[config.mk]
export PLATFORM = asap7
export DESIGN_NAME = spdif_transmitter
export DESIGN_NICKNAME = d
export VERILOG_FILES = /design/src/rtl/spdif_pkg.sv /design/src/rtl/spdif_biphase_encoder.sv /design/src/rtl/spdif_transmitter.sv
export SDC_FILE = /design/constraint.sdc
export NUM_CORES = 1
export LEC_CHECK = 0
export BUFFER_PORTS_ARGS = -buffer_cell BUFx2_ASAP7_75t_R
export CORE_MARGIN = 2.5
export CORE_UTILIZATION = 55
export CORNER = WC
export CTS_CLUSTER_SIZE = 12
export DETAILED_ROUTE_END_ITERATION = 6
export PLACE_DENSITY = 0.76
export SETUP_SLACK_MARGIN = 30.0
export SYNTH_ARGS = -nofsm -noshare
export SYNTH_HDL_FRONTEND = slang
export SYNTH_SLANG_ARGS = --single-unit
[constraint.sdc]
# times in ps, capacitances in fF
create_clock -name Clk -period 930 [get_ports Clk]
set_input_delay 93 -clock Clk [delete_from_list [all_inputs] [get_ports Clk]]
set_output_delay 93 -clock Clk [all_outputs]
set_load 1 [all_outputs]
[src/rtl/spdif_pkg.sv]
// Shared constants, types and the subframe assembly helper for the S/PDIF transmitter.
package spdif_pkg;

    localparam int unsigned SLOTS_PER_SUB    = 32;
    localparam int unsigned FRAMES_PER_BLOCK = 192;
    localparam int unsigned SAMPLE_W         = 16;
    localparam int unsigned HC_W             = 7;
    localparam int unsigned FRAME_W          = 8;

    // Preamble half-cell patterns, leftmost bit first, for a preceding line level of 0
    localparam logic [7:0] PRE_B = 8'b11101000;
    localparam logic [7:0] PRE_M = 8'b11100010;
    localparam logic [7:0] PRE_W = 8'b11100100;

    // Slot positions inside a subframe
    localparam int unsigned SLOT_AUX_FIRST = 4;
    localparam int unsigned SLOT_AUDIO_LSB = 12;
    localparam int unsigned SLOT_V         = 28;
    localparam int unsigned SLOT_U         = 29;
    localparam int unsigned SLOT_C         = 30;
    localparam int unsigned SLOT_P         = 31;

    // Channel-status bit indices
    localparam int unsigned CS_COPY_BIT = 2;
    localparam int unsigned CS_FS_FIRST = 24;
    localparam int unsigned CS_FS_LAST  = 27;

    typedef logic [SLOTS_PER_SUB-1:0] subframe_t;

    // Slot-indexed subframe word; preamble slots stay zero, parity is even over slots 4..30
    function automatic subframe_t build_subframe(input logic [SAMPLE_W-1:0] sample,
                                                 input logic cs_bit);
        subframe_t w;
        w = '0;
        w[SLOT_AUDIO_LSB +: SAMPLE_W] = sample;
        w[SLOT_V] = 1'b0;
        w[SLOT_U] = 1'b0;
        w[SLOT_C] = cs_bit;
        w[SLOT_P] = ^w[SLOT_P-1:SLOT_AUX_FIRST];
        return w;
    endfunction

endpackage

[src/rtl/spdif_biphase_encoder.sv]
// Biphase-mark line encoder: owns the line level and the preamble polarity.
module spdif_biphase_encoder (
    input  logic clk,
    input  logic clear,
    input  logic tick,
    input  logic is_pre,
    input  logic pre_first,
    input  logic pre_bit,
    input  logic data_bit,
    input  logic phase,
    output logic line
);

    logic pre_inv;
    logic inv;
    logic level_next;

    // Next half-cell level: preamble pattern relative to the entry level, else biphase-mark toggles
    always_comb begin
        inv        = pre_first ? line : pre_inv;
        level_next = line;
        if (is_pre) begin
            level_next = pre_bit ^ inv;
        end else if (!phase) begin
            level_next = ~line;
        end else begin
            level_next = line ^ data_bit;
        end
    end

    // Line register and latched preamble polarity, both advanced only on a half-cell strobe
    always_ff @(posedge clk) begin
        if (clear) begin
            line    <= 1'b0;
            pre_inv <= 1'b0;
        end else if (tick) begin
            line <= level_next;
            if (is_pre && pre_first) begin
                pre_inv <= line;
            end
        end
    end

endmodule

[src/rtl/spdif_transmitter.sv]
// IEC 60958 consumer S/PDIF transmitter: frame assembly, channel status and biphase output.
module spdif_transmitter
    import spdif_pkg::*;
#(
    parameter logic       COPY_PERMIT = 1'b1,
    parameter logic [3:0] FS_CODE     = 4'b0100,
    parameter int unsigned HALF_CELLS = 128
) (
    input  logic                Clk,
    input  logic                Reset,
    input  logic                Clk_Ena,
    input  logic                Enable,
    input  logic                Mute,
    input  logic                Audio_Valid,
    input  logic [SAMPLE_W-1:0] Audio_L,
    input  logic [SAMPLE_W-1:0] Audio_R,
    output logic                S_PDIF_Out,
    output logic                Frame_Start,
    output logic                Block_Start,
    output logic                Underrun
);

    logic [HC_W-1:0]     hc;
    logic [FRAME_W-1:0]  frame_idx;
    logic [SAMPLE_W-1:0] hold_l;
    logic [SAMPLE_W-1:0] hold_r;
    logic                new_flag;
    subframe_t           sub_l;
    subframe_t           sub_r;

    logic       tick;
    logic       load;
    logic       cs_bit;
    logic [4:0] slot;
    logic [2:0] pre_idx;
    logic [7:0] pre_word;
    logic       pre_bit;
    logic       data_bit;

    assign tick = Clk_Ena && Enable;
    assign load = tick && (hc == '0);

    // Channel-status bit for the current frame index
    always_comb begin
        cs_bit = 1'b0;
        if (frame_idx == FRAME_W'(CS_COPY_BIT)) begin
            cs_bit = COPY_PERMIT;
        end else if (frame_idx >= FRAME_W'(CS_FS_FIRST) && frame_idx <= FRAME_W'(CS_FS_LAST)) begin
            cs_bit = FS_CODE[2'(3) - frame_idx[1:0]];
        end
    end

    // Half-cell decode into preamble pattern bit and subframe data bit
    always_comb begin
        slot     = hc[5:1];
        pre_idx  = hc[2:0];
        pre_word = PRE_W;
        if (!hc[6]) begin
            pre_word = (frame_idx == '0) ? PRE_B : PRE_M;
        end
        pre_bit  = pre_word[3'(7) - pre_idx];
        data_bit = hc[6] ? sub_r[slot] : sub_l[slot];
    end

    // Half-cell and frame counters; held at zero while disabled
    always_ff @(posedge Clk) begin
        if (Reset || !Enable) begin
            hc        <= '0;
            frame_idx <= '0;
        end else if (Clk_Ena) begin
            if (hc == HC_W'(HALF_CELLS - 1)) begin
                hc        <= '0;
                frame_idx <= (frame_idx == FRAME_W'(FRAMES_PER_BLOCK - 1)) ? '0
                                                                          : frame_idx + FRAME_W'(1);
            end else begin
                hc <= hc + HC_W'(1);
            end
        end
    end

    // Sample handshake: a same-cycle Audio_Valid wins over the load clearing the flag
    always_ff @(posedge Clk) begin
        if (Reset) begin
            hold_l   <= '0;
            hold_r   <= '0;
            new_flag <= 1'b0;
        end else if (Audio_Valid) begin
            hold_l   <= Audio_L;
            hold_r   <= Audio_R;
            new_flag <= 1'b1;
        end else if (load) begin
            new_flag <= 1'b0;
        end
    end

    // Subframe words captured from the holding registers at frame load
    always_ff @(posedge Clk) begin
        if (Reset) begin
            sub_l <= '0;
            sub_r <= '0;
        end else if (load) begin
            sub_l <= build_subframe(Mute ? '0 : hold_l, cs_bit);
            sub_r <= build_subframe(Mute ? '0 : hold_r, cs_bit);
        end
    end

    // Frame-level strobes, aligned with half-cell 0 on the line
    always_ff @(posedge Clk) begin
        if (Reset) begin
            Frame_Start <= 1'b0;
            Block_Start <= 1'b0;
            Underrun    <= 1'b0;
        end else begin
            Frame_Start <= load;
            Block_Start <= load && (frame_idx == '0);
            Underrun    <= load && !new_flag;
        end
    end

    spdif_biphase_encoder u_encoder (
        .clk       (Clk),
        .clear     (Reset || !Enable),
        .tick      (tick),
        .is_pre    (hc[5:3] == 3'd0),
        .pre_first (pre_idx == 3'd0),
        .pre_bit   (pre_bit),
        .data_bit  (data_bit),
        .phase     (hc[0]),
        .line      (S_PDIF_Out)
    );

endmodule

==> impl_metrics.tcl, run 1 <==
set metrics [dict create \
    yosysSeqAreaShare 0.382 \
    clock_skew_ps 6.44 \
    final_common_cell "DFFHQNx1" \
    crit_type "register to register" \
    clk_latency_ps 95 \
    core-area_um2 119 \
    syn_area_per_cell_um2 0.127 \
    routed-via-count 4134 \
    final_layout_size_suffix_gt1_frac 0.396 \
    drt-total-wl_mm 1.10 \
    ff_latch_area_um2 25.7 \
    dp_worst_setup_slack_ps 345 \
    grt_max_degree 41 \
    path_clk_slew_ps 40 \
    routed_via_density 6.91 \
    rsz0062_at_grt "false" \
    grt-ovfl-total 0 \
    cts_hold_buf 0 \
    powerDensity_mw_per_mm2 2620 \
    fin_ws_ps 327 \
    synth_cell_type_count 27 \
    cts_setup_buffers 0 \
    vdd_drop_max_mv 1.22 \
    synth-seq-cells 88 \
    crit_required_ps 1002 \
    worst_slew_pin_slew_ps 250 \
    hold_path.startpoint "Clk_Ena" \
    synth_flop_cell "DFFHQNx1" \
    cts_tree "done" \
    placed_area_um2 67.6 \
    drtIter0Drc 122 \
    leakagePower_nw 844 \
    startpoint "hc[2]$_SDFFE_PP0P_" \
    dieArea_um2 258 \
    cts_max_path_buffers 2 \
    synthArstFlopShare 0 \
    fin_setup_tns_ps 0 \
    grt_pass1_vias 3826 \
    path_max_fanout 38 \
    nFillCells 597 \
    synth-xor-area-share 0.0811 \
    setup_viol 0 \
    antenna_left 0 \
    drt-pass1-iter-count 4 \
    syn-instance-count 529 \
    start_util 0.565 \
    syn2layout_area_growth_pct 3.21 \
    status "complete, no violations" \
    multiInputGateArea_um2 35.1 \
    finalCritPeriodShare 0.648 \
    dp.cells 583 \
    cp-end-kind "register" \
    fin_crit_ps 603 \
    relSlewSlack 0.220 \
    final_cell_area_um2 69.4 \
    ios 42 \
    dp_hpwl_um 797 \
    post_cts_resized 0 \
    hold_path.class "input pin to register" \
    post-route-drc-count 0 \
    wl_per_cell_um 1.84 \
    grtUsageTotal 0.0516 \
    most-common-layout-cells "DFFHQNx1 (88), NAND2x1 (57), OR3x1 (51)" \
    cts-root-buf "BUFx4" \
    start_kind "register" \
    slew_violations 0 \
    synth_comb_area_leader "simple AND/OR/NAND/NOR gates" \
    grt_pass1_wl_mm 1.79 \
    drv_cap 0 \
    die_x_um 16.1 \
    synth_compound_area_frac 0.170 \
    numClockSinks 88 \
    num_rows 40 \
    die_h_um 16.1 \
    synthAdderAreaFrac 0 \
    hold_viol 0 \
    synth-simple-area-share 0.271 \
    ys_warn_count 1 \
    cts_buffers 9 \
    ctsHtreeMaxLevel 3 \
    diodes 0 \
    place_congestion 0.560 \
    io_buffers 41 \
    fin_nets 552 \
    layout.cells.non_filler 598 \
    synth_nets 567 \
    synthesis.area_um2 67.2 \
    arrival_ps 675 \
    rr_startpoint "hc[2]$_SDFFE_PP0P_" \
    fmax_mhz 1660 \
]
==> cell usage after synthesis (2+ instances only) <==
cell      number  area [um2]
DFFHQNx1      88        25.7
BUFx2         69        5.03
NAND2x1       57        4.99
OR3x1         51        4.46
OA211x2       45        5.25
NOR2x1        40        3.50
OA21x2        40        4.08
XNOR2x2       28        4.49
INVx1         26        1.14
AND3x1        21        1.84
AND2x2        14        1.22
AO21x1        13        1.14
AND4x1         6       0.612
OR2x2          6       0.525
XOR2x2         6       0.962
OR4x1          4       0.408
AOI21x1        3       0.350
AND5x1         2       0.233
BUFx3          2       0.175
==> registers in the layout, indices dropped and copies added (netlist names) <==
register	cells
Underrun	1
new_flag	1
hold_l	16
hc	7
sub_r	17
hold_r	16
Block_Start	1
frame_idx	8
u_encoder.line	1
Frame_Start	1
u_encoder.pre_inv	1
sub_l	18
==> cell type report <==
class	instances	share of cell area
multi-input cells	343	0.506
flip-flops and latches	88	0.370
repair buffers	46	0.0483
well taps	80	0.0336
clock buffers	12	0.0221
inverters	26	0.0168
clock inverters	3	0.00378
==> worst paths after layout <==
check	to	slack, ps	depth (start not counted)
max	sub_l[25]$_SDFFE_PP0P_	327	7
min	hc[0]$_SDFFE_PP0P_	39	2
max reg2reg	sub_l[25]$_SDFFE_PP0P_	327	7
min reg2reg	Underrun$_SDFF_PP0_	100	1
==> routing by layer <==
layer / wire (um) / global-route usage
M2: 469 / 0.120
M6: 0 / 0
M5: 36 / 0.0208
M4: 107 / 0.0249
M7: 0 / 0
M3: 485 / 0.0888
==> stage by stage <==
| stage | power, W | util | hold WS (ps) |
|---|---|---|---|
| finish | 0.000182 | 0.583 | 38.9 |
| global route | 0.000187 | 0.583 | 31.2 |
| CTS | 0.000183 | 0.583 | 34.6 |
| detailed placement | 0.000130 | 0.568 | 99.5 |
| global placement | 0.000130 | 0.568 | 97.4 |
| floorplan | 0.000129 | - | 89.0 |
==> power by group <==
| group | switching, W | total [W] | internal [W] |
|---|---|---|---|
| sequential | 0.00000336 | 0.0000952 | 0.0000916 |
| clock | 0.0000297 | 0.0000553 | 0.0000256 |
| combinational | 0.0000119 | 0.0000312 | 0.0000187 |
| total | 0.0000449 | 0.000182 | 0.000136 |
==> logic make-up (layout without fill, tap and decap cells) <==
| family | count (synthesis) | after routing |
|---|---|---|
| buffers and inverters | 98 | 87 |
| xor gates and xnor gates | 34 | 34 |
| and+or+nand+nor | 204 | 204 |
| DFF | 88 | 88 |
| AOI/OAI and AO/OA | 105 | 105 |
==> critical path: stages (launching register included) <==
cell	delay, ps
DFFHQNx1	187
AND3x1	78
AND4x1	77
NAND2x1	20
BUFx2	96
OR3x1	65
OA21x2	31
NOR2x1	16
Power figures use the tool's default switching activity.
==> inputs of run 2 (changes only) <==
ABC_AREA = 1   (was default)
PLACE_DENSITY = 0.79   (was 0.76)
clock period = 520 ps   (was 930 ps; I/O delays follow)
==> impl_metrics.tcl, run 2 <==
set metrics [dict create \
    fmax_mhz 2140 \
    synthTopCellsByCount "DFFHQNx1 (88), BUFx2 (58), OA21x2 (55)" \
    grt_pass1_vias 4357 \
    worst_slew_pin_slew_ps 237 \
    dieArea_um2 270 \
    crit_chain "AND3x1 > AND3x2 > AND2x4 > INVx2 > BUFx6f > AO21x1 > OA211x2" \
    reg_top3 "sub_l (18), sub_r (17)" \
    rr_startpoint "hc[1]$_SDFFE_PP0P_" \
    die_x_um 16.4 \
    ys_top_cells_by_area "DFFHQNx1 (36%), AOI21x1 (8.1%), OA21x2 (7.8%)" \
    crit_required_ps 612 \
    fin_nets 637 \
    routed-via-count 4495 \
    grt_max_degree 45 \
    crit_slowest_cell "DFFHQNx2" \
    routed_via_density 6.55 \
    cts_max_path_buffers 2 \
    grt_pass1_wl_mm 2.00 \
    diodes 0 \
    syn_area_per_cell_um2 0.127 \
    synth-seq-cells 88 \
    fin_crit_ps 467 \
    post_cts_resized 0 \
    ctsHtreeMaxLevel 3 \
    crit_path_max_incr_delay_ps 104 \
    setup_viol 0 \
    drt-pass1-iter-count 2 \
    start_util 0.571 \
    synth_nets 603 \
    relSlewSlack 0.261 \
    num_rows 41 \
    die_h_um 16.4 \
    core-area_um2 126 \
    antenna_left 0 \
    dr_wl_m4_um 109 \
    cts_tree "done" \
    cp-end-kind "register" \
    final_layout_size_suffix_gt1_frac 0.416 \
    synthesis.area_um2 71.7 \
    syn2layout_area_growth_pct 8.33 \
    finalCritPeriodShare 0.897 \
    crit_type "register to register" \
    total_power_w 0.000345 \
    synth_cell_type_count 33 \
    grtUsageTotal 0.0560 \
    ys_warn_count 1 \
    hold_path.class "input pin to register" \
    hold_viol 0 \
    powerDensity_mw_per_mm2 4440 \
    synth_top_area_frac 0.358 \
    drt-total-wl_mm 1.19 \
    fin_util 0.619 \
    cts_buffers 9 \
    start_kind "register" \
    path_clk_slew_ps 42 \
    nFillCells 663 \
    grt-ovfl-total 0 \
    drv_cap 0 \
    clk_latency_ps 98 \
    yosysMostFrequentCell "DFFHQNx1" \
    post-route-drc-count 0 \
    drtIter0Drc 115 \
    place_congestion 0.530 \
    numClockSinks 88 \
    most-common-layout-cells "DFFHQNx1 (87), BUFx2 (86), OA21x2 (55)" \
    synth_top_area_cell "DFFHQNx1" \
    final_cell_area_um2 77.7 \
    io_buffers 41 \
    startpoint "hc[1]$_SDFFE_PP0P_" \
    arrival_ps 558 \
    final_common_cell "DFFHQNx1" \
    synth_flop_cell "DFFHQNx1" \
    yosysSeqAreaShare 0.358 \
    wl_m3_um 577 \
    vdd_drop_max_mv 1.71 \
    top_layer "M5" \
    clock_skew_ps 7.55 \
    syn-instance-count 565 \
    regMostFlops "sub_l" \
    cts-root-buf "BUFx4" \
    fin_setup_tns_ps 0 \
    leakagePower_nw 954 \
    path_max_fanout 15 \
    ios 42 \
    synthArstFlopShare 0 \
    rsz0062_at_grt "false" \
    m2Wirelength_um 464 \
    status "complete, no violations" \
    largest_reg_flops 18 \
    wl_per_cell_um 1.74 \
    slew_violations 0 \
    dp_hpwl_um 893 \
    placed_area_um2 72.8 \
    hold_path.startpoint "Mute" \
]
run 2: cell count changes in the layout (fill, tap and decap cells not counted), sizes merged, moves of 5 or more:
cell | before | now
XNOR2 | 28 | 5
XOR2 | 6 | 25
OR3 | 51 | 3
BUF | 58 | 104
AND3 | 22 | 17
OAI21 | 0 | 15
OA211 | 45 | 36
INV | 29 | 55
NOR2 | 41 | 50
AOI21 | 3 | 50
AO21 | 13 | 22
OA21 | 40 | 55
run 2: final cells by class:
cell class              count  area [um2]  share of cell area
clock inverters             4       0.394             0.00507
multi-input cells         357        38.1               0.490
repair buffers             92        7.10              0.0914
well taps                  82        2.39              0.0308
flip-flops and latches     88        25.7               0.330
clock buffers              12        1.63              0.0210
inverters                  51        2.45              0.0315
run 2: final timing paths:
| kind | cells after the start | to | slack [ps] |
|---|---|---|---|
| max | 7 | sub_l[20]$_SDFFE_PP0P_ | 53 |
| min | 3 | sub_r[15]$_SDFFE_PP0P_ | 10 |
| max reg2reg | 7 | sub_l[20]$_SDFFE_PP0P_ | 53 |
| min reg2reg | 2 | sub_r[31]$_SDFFE_PP0P_ | 99 |
run 2: critical path: cells and delay by family, from the launching register on:
family	cells	cell delay [ps]
DFF	1	104
and+or+nand+nor	3	166
buffers and inverters	2	98
AOI/OAI and AO/OA	2	88
run 2: per-stage QoR:
stage | hold WS (ps) | instances | worst slack, ps
2_1_floorplan | 69.2 | 565 | 93.3
3_3_place_gp | 94.9 | 632 | 49.7
3_5_place_dp | 95.4 | 632 | 40.3
4_1_cts | 3.14 | 681 | 33.3
5_1_grt | 7.41 | 686 | 37.3
6_report | 9.83 | 686 | 53.5
run 2: kinds of logic (layout without fill, tap and decap cells):
group / count (synthesis) / in the layout / share of synthesized area
flip-flops: 88 / 88 / 0.358
AND/OR/NAND/NOR: 146 / 146 / 0.186
XOR/XNOR: 30 / 30 / 0.0685
buffers and inverters: 120 / 159 / 0.112
AO/OA/AOI/OAI: 181 / 181 / 0.276
run 2: metal layers:
layer  track usage  up-vias
M1               -     1890
M2           0.118     2423
M3           0.111      157
M4          0.0283       25
M5          0.0160        0
M6               0        0
M7               0        -
run 2: what timing repair did:
action / 4_1_cts / 5_1_grt
setup buffers: 0 / 4
hold buffers: 33 / 1
setup endpoints to repair: 0 / 22
endpoints found under the hold margin: 33 / 1
run 2: where the power goes:
group / internal, W / switching, W / total, W
combinational: 0.0000348 / 0.0000274 / 0.0000629
sequential: 0.000167 / 0.00000673 / 0.000174
clock: 0.0000511 / 0.0000569 / 0.000108
==> inputs of run 3 (changes only) <==
CORE_MARGIN = 1   (was 2.5)
SLEW_MARGIN = 20   (was default)
==> impl_metrics.tcl, run 3 (synthesis results as in run 2) <==
set metrics [dict create \
    status "complete, no violations" \
    holdPathEnd "new_flag$_SDFFE_PP0P_" \
    cts-root-buf "BUFx4" \
    dieArea_um2 180 \
    reg_top3 "sub_l (18), sub_r (17)" \
    slew_violations 0 \
    path_clk_slew_ps 39 \
    drt-pass1-iter-count 4 \
    rr_startpoint "hc[1]$_SDFFE_PP0P_" \
    cts_buffers 9 \
    die_x_um 13.4 \
    post-route-drc-count 0 \
    cts_max_path_buffers 2 \
    crit_type "register to register" \
    fin_nets 630 \
    cts_setup_buffers 0 \
    grt_max_degree 45 \
    regMostFlops "sub_l" \
    cp-end-kind "register" \
    arrival_ps 567 \
    most-common-layout-cells "DFFHQNx1 (87), BUFx2 (82), OA21x2 (55)" \
    m2Wirelength_um 461 \
    place_congestion 0.534 \
    top_layer "M5" \
    hold_path.class "input pin to register" \
    dr_wl_m4_um 76 \
    clock_skew_ps 8.44 \
    routed_via_density 6.55 \
    reg2reg_slack_ps 49 \
    rr_endpoint "sub_r[21]$_SDFFE_PP0P_" \
    powerDensity_mw_per_mm2 4430 \
    fmax_mhz 2120 \
    die_h_um 13.4 \
    clk_latency_ps 98 \
    routed-via-count 4462 \
    ctsHtreeMaxLevel 3 \
    drt-total-wl_mm 1.12 \
    io_buffers 41 \
    final_layout_size_suffix_gt1_frac 0.409 \
    cts_tree "done" \
    wl_per_cell_um 1.64 \
    finalCritPeriodShare 0.906 \
    hold-path-cell-count 2 \
    fin_crit_ps 471 \
    ios 42 \
    drv_cap 0 \
    relSlewSlack 0.275 \
    hold_viol 0 \
    fin_setup_tns_ps 0 \
    diodes 0 \
    start_util 0.555 \
    vdd_drop_max_mv 2.19 \
    layout.cells.non_filler 681 \
    drtIter0Drc 81 \
    grt_pass1_wl_mm 1.90 \
    final_common_cell "DFFHQNx1" \
    worst_slew_pin_slew_ps 232 \
    rsz0062_at_grt "false" \
    wl_m3_um 548 \
    dp_hpwl_um 814 \
    core-area_um2 129 \
    setup_viol 0 \
    largest_reg_flops 18 \
    path_max_fanout 33 \
    dp.cells 632 \
    antenna_left 0 \
    hold_path.startpoint "Audio_Valid" \
    crit_required_ps 616 \
    grt-ovfl-total 0 \
    leakagePower_nw 937 \
    numClockSinks 88 \
    start_kind "register" \
    syn2layout_area_growth_pct 7.36 \
    num_rows 42 \
    grt_pass1_vias 4321 \
    r2r_cells 7 \
    grtUsageTotal 0.0806 \
]
==> run 3: changes by cell type in the layout (fill, tap and decap cells not counted) <==
cell    before  now
BUFx2       86   82
INVx6        1    0
INVx3        2    3
BUFx5        0    1
BUFx6f       5    2
INVx5        2    1
==> run 3: stage by stage <==
stage	util	instance area (um2)	total power, W	setup slack (ps)	hold WS (ps)
CTS	0.594	76.7	0.000342	47.6	0.0412
finish	0.596	77.0	0.000341	48.8	5.62
global route	0.596	77.0	0.000350	30.8	0.187
global placement	0.562	72.7	0.000239	56.2	95.0
detailed placement	0.562	72.7	0.000240	51.1	94.7
floorplan	-	71.7	0.000237	93.3	69.2
==> run 3: final cells by class <==
type / instances / area, um2
well taps: 84 / 2.45
clock buffers: 13 / 1.71
flip-flops and latches: 88 / 25.7
repair buffers: 85 / 6.42
clock inverters: 3 / 0.248
multi-input cells: 357 / 38.1
inverters: 51 / 2.45
fillers: 654 / 52.2
==> run 3: how the worst max path moves through the flow <==
stage / start / end / slack [ps]
detailed placement: hc[1]$_SDFFE_PP0P_ / u_encoder.line$_SDFFE_PP0P_ / 51
global placement: hc[1]$_SDFFE_PP0P_ / u_encoder.line$_SDFFE_PP0P_ / 56
global route: hc[1]$_SDFFE_PP0P_ / u_encoder.line$_SDFFE_PP0P_ / 31
finish: hc[1]$_SDFFE_PP0P_ / sub_r[21]$_SDFFE_PP0P_ / 49
floorplan: hc[0]$_SDFFE_PP0P_ / frame_idx[3]$_SDFFE_PP0P_ / 93
CTS: hc[1]$_SDFFE_PP0P_ / u_encoder.line$_SDFFE_PP0P_ / 48
==> run 3: power breakdown <==
group | internal, W | switching (W)
clock | 0.0000509 | 0.0000534
combinational | 0.0000342 | 0.0000273
sequential | 0.000167 | 0.00000678
==> run 3: timing repair <==
action	4_1_cts	5_1_grt
hold buffers	29	4
gates resized for setup	0	0
endpoints found under the hold margin	29	4
==> run 3: worst max-delay path: stages (launching register included) <==
cell and delay [ps]:
DFFHQNx2 119, AND3x1 62, AND3x2 62, AND2x4 50
INVx2 17, BUFx5 59, AO21x1 44, OA211x2 52
==> run 3: per-layer routing <==
metal  track usage  vias to the layer above
M1               -                     1877
M2           0.183                     2379
M3           0.159                      179
M4          0.0253                       27
M5          0.0276                        0
M6               0                        0
M7               0                        -
